--- src/rtl/controle_ula_if.sv ---
// Signal bundle between controle_ula and its surroundings: host byte stream in,
// ULA operand/result lines, result byte stream out, and status.
interface controle_ula_if;
    logic         start;
    logic [3:0]   opcode_in;

    logic [7:0]   in_data;
    logic         in_valid;
    logic         in_ready;

    logic [3:0]   ula_opcode;
    logic [7:0]   ula_escalar;
    logic [199:0] ula_matrizA;
    logic [199:0] ula_matrizB;
    logic [199:0] ula_resultado;
    logic         ula_done;

    logic [7:0]   out_data;
    logic         out_valid;
    logic         out_ready;

    logic         busy;
    logic         erro;

    // Environment side: host, ULA and result consumer.
    modport master (
        output start, opcode_in, in_data, in_valid, ula_resultado, ula_done, out_ready,
        input  in_ready, ula_opcode, ula_escalar, ula_matrizA, ula_matrizB,
               out_data, out_valid, busy, erro
    );

    // Controller side.
    modport slave (
        input  start, opcode_in, in_data, in_valid, ula_resultado, ula_done, out_ready,
        output in_ready, ula_opcode, ula_escalar, ula_matrizA, ula_matrizB,
               out_data, out_valid, busy, erro
    );
endinterface

--- src/rtl/controle_ula.sv ---
// ULA sequencer: assembles 5x5 byte matrices (and a scalar) from the host stream,
// hands them to the ULA, waits for its result and serializes it back out.
module controle_ula #(
    parameter int unsigned TIMEOUT = 64
) (
    input logic           clk,
    input logic           rst,
    controle_ula_if.slave bus
);

    typedef enum logic [2:0] {
        StIdle,
        StLoadA,
        StLoadB,
        StLoadEsc,
        StWait,
        StSend
    } state_e;

    localparam int unsigned WaitW      = (TIMEOUT > 1) ? $clog2(TIMEOUT) : 1;
    localparam logic [WaitW-1:0] WaitLast = WaitW'(TIMEOUT - 1);
    localparam logic [4:0] LastIdx    = 5'd24;
    localparam logic [3:0] OpFirst    = 4'd3;
    localparam logic [3:0] OpLast     = 4'd12;
    localparam logic [3:0] OpLoadBLo  = 4'd3;
    localparam logic [3:0] OpLoadBHi  = 4'd5;
    localparam logic [3:0] OpEscalar  = 4'd8;
    localparam logic [3:0] OpDetFirst = 4'd9;

    state_e           state_q, state_d;
    state_e           after_a;
    logic [3:0]       op_q, op_d;
    logic [4:0]       idx_q, idx_d;
    logic [WaitW-1:0] wait_q, wait_d;
    logic [199:0]     mat_a_q, mat_a_d;
    logic [199:0]     mat_b_q, mat_b_d;
    logic [199:0]     res_q, res_d;
    logic [7:0]       esc_q, esc_d;
    logic             erro_q, erro_d;

    logic [7:0]       bit_base;
    logic             op_ok;
    logic             op_loads_b;
    logic             op_is_det;
    logic             send_last;

    assign bit_base   = {idx_q, 3'b000};
    assign op_ok      = (bus.opcode_in >= OpFirst) && (bus.opcode_in <= OpLast);
    assign op_loads_b = (op_q >= OpLoadBLo) && (op_q <= OpLoadBHi);
    assign op_is_det  = (op_q >= OpDetFirst);
    assign send_last  = op_is_det || (idx_q == LastIdx);

    always_comb begin
        if (op_loads_b) begin
            after_a = StLoadB;
        end else if (op_q == OpEscalar) begin
            after_a = StLoadEsc;
        end else begin
            after_a = StWait;
        end
    end

    always_comb begin
        state_d = state_q;
        op_d    = op_q;
        idx_d   = idx_q;
        wait_d  = wait_q;
        mat_a_d = mat_a_q;
        mat_b_d = mat_b_q;
        esc_d   = esc_q;
        res_d   = res_q;
        erro_d  = 1'b0;

        unique case (state_q)
            StIdle: begin
                if (bus.start) begin
                    if (op_ok) begin
                        // Clear operands so unused B/scalar reach the ULA as zero.
                        op_d    = bus.opcode_in;
                        mat_a_d = '0;
                        mat_b_d = '0;
                        esc_d   = '0;
                        res_d   = '0;
                        state_d = StLoadA;
                    end else begin
                        erro_d = 1'b1;
                    end
                end
            end
            StLoadA: begin
                if (bus.in_valid) begin
                    mat_a_d[bit_base +: 8] = bus.in_data;
                    if (idx_q == LastIdx) begin
                        state_d = after_a;
                    end else begin
                        idx_d = idx_q + 5'd1;
                    end
                end
            end
            StLoadB: begin
                if (bus.in_valid) begin
                    mat_b_d[bit_base +: 8] = bus.in_data;
                    if (idx_q == LastIdx) begin
                        state_d = StWait;
                    end else begin
                        idx_d = idx_q + 5'd1;
                    end
                end
            end
            StLoadEsc: begin
                if (bus.in_valid) begin
                    esc_d   = bus.in_data;
                    state_d = StWait;
                end
            end
            StWait: begin
                if (bus.ula_done) begin
                    res_d   = bus.ula_resultado;
                    state_d = StSend;
                end else if (wait_q == WaitLast) begin
                    erro_d  = 1'b1;
                    state_d = StIdle;
                end else begin
                    wait_d = wait_q + WaitW'(1);
                end
            end
            StSend: begin
                if (bus.out_ready) begin
                    if (send_last) begin
                        state_d = StIdle;
                    end else begin
                        idx_d = idx_q + 5'd1;
                    end
                end
            end
            default: state_d = StIdle;
        endcase

        if (state_d != state_q) begin
            idx_d  = '0;
            wait_d = '0;
        end
    end

    always_ff @(posedge clk or posedge rst) begin
        if (rst) begin
            state_q <= StIdle;
            op_q    <= '0;
            idx_q   <= '0;
            wait_q  <= '0;
            mat_a_q <= '0;
            mat_b_q <= '0;
            esc_q   <= '0;
            res_q   <= '0;
            erro_q  <= 1'b0;
        end else begin
            state_q <= state_d;
            op_q    <= op_d;
            idx_q   <= idx_d;
            wait_q  <= wait_d;
            mat_a_q <= mat_a_d;
            mat_b_q <= mat_b_d;
            esc_q   <= esc_d;
            res_q   <= res_d;
            erro_q  <= erro_d;
        end
    end

    // Outputs decode from registered state only, so reset clears them at once.
    assign bus.in_ready    = (state_q == StLoadA) || (state_q == StLoadB) ||
                             (state_q == StLoadEsc);
    assign bus.busy        = (state_q != StIdle);
    assign bus.out_valid   = (state_q == StSend);
    assign bus.out_data    = (state_q == StSend) ? res_q[bit_base +: 8] : 8'd0;
    assign bus.ula_opcode  = (state_q == StWait) ? op_q : 4'd0;
    assign bus.ula_escalar = esc_q;
    assign bus.ula_matrizA = mat_a_q;
    assign bus.ula_matrizB = mat_b_q;
    assign bus.erro        = erro_q;

    // A stalled output byte must not change under the consumer.
    assert property (@(posedge clk) disable iff (rst)
        (bus.out_valid && !bus.out_ready) |=> (bus.out_valid && $stable(bus.out_data)));

endmodule

--- src/flat_wrapper.sv ---
// flat-port wrapper written by rule: the top's interface ports become plain ports
module controle_ula_flat 
#(
    parameter int unsigned TIMEOUT = 64
)
  (clk, rst, bus_start, bus_opcode_in, bus_in_data, bus_in_valid, bus_ula_resultado, bus_ula_done, bus_out_ready, bus_in_ready, bus_ula_opcode, bus_ula_escalar, bus_ula_matrizA, bus_ula_matrizB, bus_out_data, bus_out_valid, bus_busy, bus_erro);
  controle_ula_if bus_i ();
  input logic clk;
  input logic rst;
  input wire logic [$bits(bus_i.start)-1:0] bus_start;
  input wire logic [$bits(bus_i.opcode_in)-1:0] bus_opcode_in;
  input wire logic [$bits(bus_i.in_data)-1:0] bus_in_data;
  input wire logic [$bits(bus_i.in_valid)-1:0] bus_in_valid;
  input wire logic [$bits(bus_i.ula_resultado)-1:0] bus_ula_resultado;
  input wire logic [$bits(bus_i.ula_done)-1:0] bus_ula_done;
  input wire logic [$bits(bus_i.out_ready)-1:0] bus_out_ready;
  output wire logic [$bits(bus_i.in_ready)-1:0] bus_in_ready;
  output wire logic [$bits(bus_i.ula_opcode)-1:0] bus_ula_opcode;
  output wire logic [$bits(bus_i.ula_escalar)-1:0] bus_ula_escalar;
  output wire logic [$bits(bus_i.ula_matrizA)-1:0] bus_ula_matrizA;
  output wire logic [$bits(bus_i.ula_matrizB)-1:0] bus_ula_matrizB;
  output wire logic [$bits(bus_i.out_data)-1:0] bus_out_data;
  output wire logic [$bits(bus_i.out_valid)-1:0] bus_out_valid;
  output wire logic [$bits(bus_i.busy)-1:0] bus_busy;
  output wire logic [$bits(bus_i.erro)-1:0] bus_erro;
  assign bus_i.start = bus_start;
  assign bus_i.opcode_in = bus_opcode_in;
  assign bus_i.in_data = bus_in_data;
  assign bus_i.in_valid = bus_in_valid;
  assign bus_i.ula_resultado = bus_ula_resultado;
  assign bus_i.ula_done = bus_ula_done;
  assign bus_i.out_ready = bus_out_ready;
  assign bus_in_ready = bus_i.in_ready;
  assign bus_ula_opcode = bus_i.ula_opcode;
  assign bus_ula_escalar = bus_i.ula_escalar;
  assign bus_ula_matrizA = bus_i.ula_matrizA;
  assign bus_ula_matrizB = bus_i.ula_matrizB;
  assign bus_out_data = bus_i.out_data;
  assign bus_out_valid = bus_i.out_valid;
  assign bus_busy = bus_i.busy;
  assign bus_erro = bus_i.erro;
  controle_ula #(.TIMEOUT(TIMEOUT)) u_core (.clk(clk), .rst(rst), .bus(bus_i));
endmodule
--- config.mk ---
export PLATFORM = asap7
export DESIGN_NAME = controle_ula_flat
export DESIGN_NICKNAME = d
export VERILOG_FILES = /design/src/rtl/controle_ula_if.sv /design/src/rtl/controle_ula.sv /design/src/flat_wrapper.sv
export SDC_FILE = /design/constraint.sdc
export NUM_CORES = 2
export LEC_CHECK = 0
export BUFFER_PORTS_ARGS = -buffer_cell BUFx2_ASAP7_75t_R
export CORE_MARGIN = 1.5
export CORE_UTILIZATION = 41
export CORNER = BC
export DETAILED_ROUTE_END_ITERATION = 7
export PLACE_DENSITY_LB_ADDON = 0.1
export SYNTH_ARGS = -nofsm -noshare
export SYNTH_HDL_FRONTEND = slang
export SYNTH_SLANG_ARGS = --single-unit
--- constraint.sdc ---
# times in ps, capacitances in fF
create_clock -name clk -period 1852 [get_ports clk]
set_clock_uncertainty 20 [all_clocks]
set_input_delay 185.2 -clock clk [delete_from_list [all_inputs] [get_ports clk]]
set_output_delay 185.2 -clock clk [all_outputs]
set_load 3 [all_outputs]
==> results.json <==
{
  "critPathCaptureType": "output pin",
  "r2r-end": "u_core.bus.ula_matrizA[90]",
  "gp_congestion": 0.574,
  "syn_inst": 2901,
  "drive_above_1_share_pct": 23.8,
  "fmax_mhz": 1440,
  "cts_buffers": 34,
  "arrival_ps": 489,
  "powerDensity_mw_per_mm2": 2660,
  "drt_wl_total_mm": 13.6,
  "crit_top_cell": "AND3x1",
  "wire_per_inst_um": 3.18,
  "period_share_pct": 37.5,
  "antenna_cells": 0,
  "finalPower_w": 0.00136,
  "worst_pin_slew_ps": 402,
  "dieArea_mm2": 0.00125,
  "avgSynthCellArea_um2": 0.148,
  "r2r_start": "u_core.idx_q[0]",
  "ys_seq_area_share_pct": 55.2,
  "maxCapViolCount": 0,
  "grt_pass1_vias": 27700,
  "critPathMaxStageDelay_ps": 87,
  "whs_ps": 18.7,
  "failed_checks": "slew limit",
  "fin_crit_ps": 695,
  "async_flop_share_pct": 100,
  "synth-seq-cells": 627,
  "cp_max_fo": 121,
  "clk_pin_slew_ps": 14,
  "ys_warn_count": 1,
  "p_leak_nw": 228,
  "cts-root-buf": "BUFx8",
  "die_h_um": 35.4,
  "reg2reg_depth": 7,
  "nNetsFinal": 4192,
  "cts_setup_buffers": 0,
  "final_util_pct": 49.1,
  "hp-class": "flop to flop",
  "synth-compound-area-share_pct": 21.8,
  "rrSetupSlack_ps": 1334,
  "synth_comb_area_leader": "compound AO/OA/AOI/OAI gates",
  "cts_tree": "built",
  "hold_violations": 0,
  "status": "complete, but fails checks",
  "startpoint": "u_core.idx_q[1]",
  "synth_xor_area_share_pct": 0.298,
  "gr-total-overflow": 0,
  "pin_count": 642,
  "peakVddDrop_mv": 1.25,
  "finalSetupViolations": 0,
  "first_iter_violations": 1211,
  "clk_latency_ps": 72,
  "ant_nets": 0,
  "crit_slowest_cell": "DFFASRHQNx1",
  "synth_ff_type": "DFFASRHQNx1",
  "ctsHtreeMaxLevel": 2,
  "syn_area_um2": 430,
  "area_delta_synth_final_pct": 18.6,
  "holdCritStartpoint": "u_core.bus.ula_matrizA[91]",
  "path_buf_inv": 3,
  "grt_pass1_wl_mm": 19.2,
  "yosys.area_share.simple_pct": 11.6,
  "whs_endpoint": "u_core.bus.ula_matrizA[91]",
  "synthAdderAreaFrac_pct": 0,
  "hold_path_depth": 1,
  "drv_slew": 65,
  "grt_setup_unrepaired": "no",
  "drc_errors": 0,
  "worstSetupPathType": "flop to output pin",
  "port_buffers": 641,
  "fp-row-count": 119,
  "die_x_um": 35.4,
  "critical_path.top_delay_family": "buffers and inverters",
  "num-fill-cells": 5747,
  "dr.pass1.iters": 7,
  "timing.slew.headroom_pct": -25.5,
  "clockBufferDepth": 3,
  "num_vias": 33200,
  "crit_required_ps": 1647,
  "core_mm2": 0.00104,
  "initial_core_util_pct": 41.4,
  "crit_cells": 8,
  "netlist-cell-type-count": 40,
  "final.setup.tns_ps": 0,
  "crit_chain": "BUFx6f, BUFx3, OA211x2, OR3x1, AND3x1, OR4x1, AND3x1, BUFx2",
  "grt_max_degree": 135,
  "grt_usage_pct": 12.5,
  "dp_hpwl_mm": 9.93,
  "cts_hold_buf": 0,
  "cts_num_sinks": 627,
  "cts_repair_resize_count": 0,
  "cp-start-kind": "flop",
  "via_per_inst": 7.72
}
-- per-stage QoR --
stage	instance area (um^2)	setup slack (ps)	instances
after CTS	510	1165	4293
after floorplan	458	437	3527
after detailed placement	496	1246	4235
after global routing	510	1146	4294
final	510	1158	4294
after global placement	496	1250	4235
-- layout make-up --
class | instances | area, um^2 | share of cell area, %
clock buffers | 46 | 12.3 | 2.41
clock inverters | 12 | 1.57 | 0.309
inverters | 647 | 28.4 | 5.56
multi-input cells | 1374 | 145 | 28.4
flip-flops and latches | 627 | 238 | 46.6
well taps | 298 | 8.69 | 1.70
tie cells | 627 | 27.4 | 5.37
repair buffers | 663 | 49.2 | 9.64
-- worst max-delay path by stage --
| stage | to | slack, ps |
|---|---|---|
| after floorplan | u_core.bus.erro | 437 |
| after global placement | bus_out_data[2] | 1250 |
| after detailed placement | bus_out_data[2] | 1246 |
| after CTS | bus_out_data[2] | 1165 |
| after global routing | bus_out_data[2] | 1146 |
| final | bus_out_data[2] | 1158 |
-- flip-flops by register name, indices dropped and copies added (netlist names) --
signal                  count
u_core.res_q              200
u_core.bus.ula_matrizB    200
u_core.op_q                 4
u_core.state_q              3
u_core.bus.ula_matrizA    200
u_core.idx_q                5
u_core.wait_q               6
u_core.bus.erro             1
u_core.bus.ula_escalar      8
-- synthesized netlist by cell type (7+ instances only) --
cell type | instances | area [um^2]
INVx1 | 644 | 28.2
DFFASRHQNx1 | 627 | 238
AND3x1 | 261 | 22.8
AO21x1 | 242 | 21.2
OAI22x1 | 228 | 33.2
BUFx2 | 212 | 15.5
AO32x1 | 151 | 17.6
NAND2x1 | 125 | 10.9
OA211x2 | 102 | 11.9
OA21x2 | 60 | 6.12
OR3x1 | 50 | 4.37
BUFx3 | 33 | 2.89
OR4x1 | 29 | 2.96
NOR2x1 | 25 | 2.19
AND2x2 | 20 | 1.75
OAI21x1 | 16 | 1.87
OR2x2 | 13 | 1.14
AND4x1 | 7 | 0.714
-- kinds of logic after synthesis --
logic type / Yosys count
flops: 627
simple gates: 554
buf+inv: 899
other cells: 1
xor+xnor: 8
compound gates: 812
-- worst register-to-register path: stages (launching register included) --
cell,delay (ps)
DFFASRHQNx1,39
BUFx3,46
INVx1,139
NAND2x1,69
OR4x1,83
INVx1,44
OA21x2,36
OAI22x1,22
-- power by group --
part / internal (W) / switching [W] / total, W
sequential: 0.000418 / 0.0000555 / 0.000474
combinational: 0.000207 / 0.000302 / 0.000509
clock: 0.000191 / 0.000186 / 0.000377
-- per-layer routing --
metal	GRT usage [%]	routed length (um)	part of all wire, %	vias to the layer above
M4	3.79	1550	11	440
M2	29.6	4960	36	19000
M6	0	0	0	0
M5	2.85	512	3.8	0
M1	-	-	-	11200
M3	25.1	6630	49	2504
M7	0	0	0	-
-- placed cells by master, fill, tap and decap left out, drive strengths merged --
cell type	count
AND2	21
AND3	267
AND4	11
AND5	3
AO21	242
AO221	1
AO31	1
AO32	151
AOI21	5
AOI211	2
AOI221	1
BUF	709
CKINVDC	2
DFFASRHQN	627
INV	657
NAND2	131
NOR2	25
OA21	60
OA211	102
OA22	1
OA221	1
OA33	1
OAI21	16
OAI22	228
OR2	13
OR3	50
OR4	30
OR5	3
TIEHI	627
XNOR2	6
XOR2	2
No activity file was read; power rests on OpenSTA's default activity.
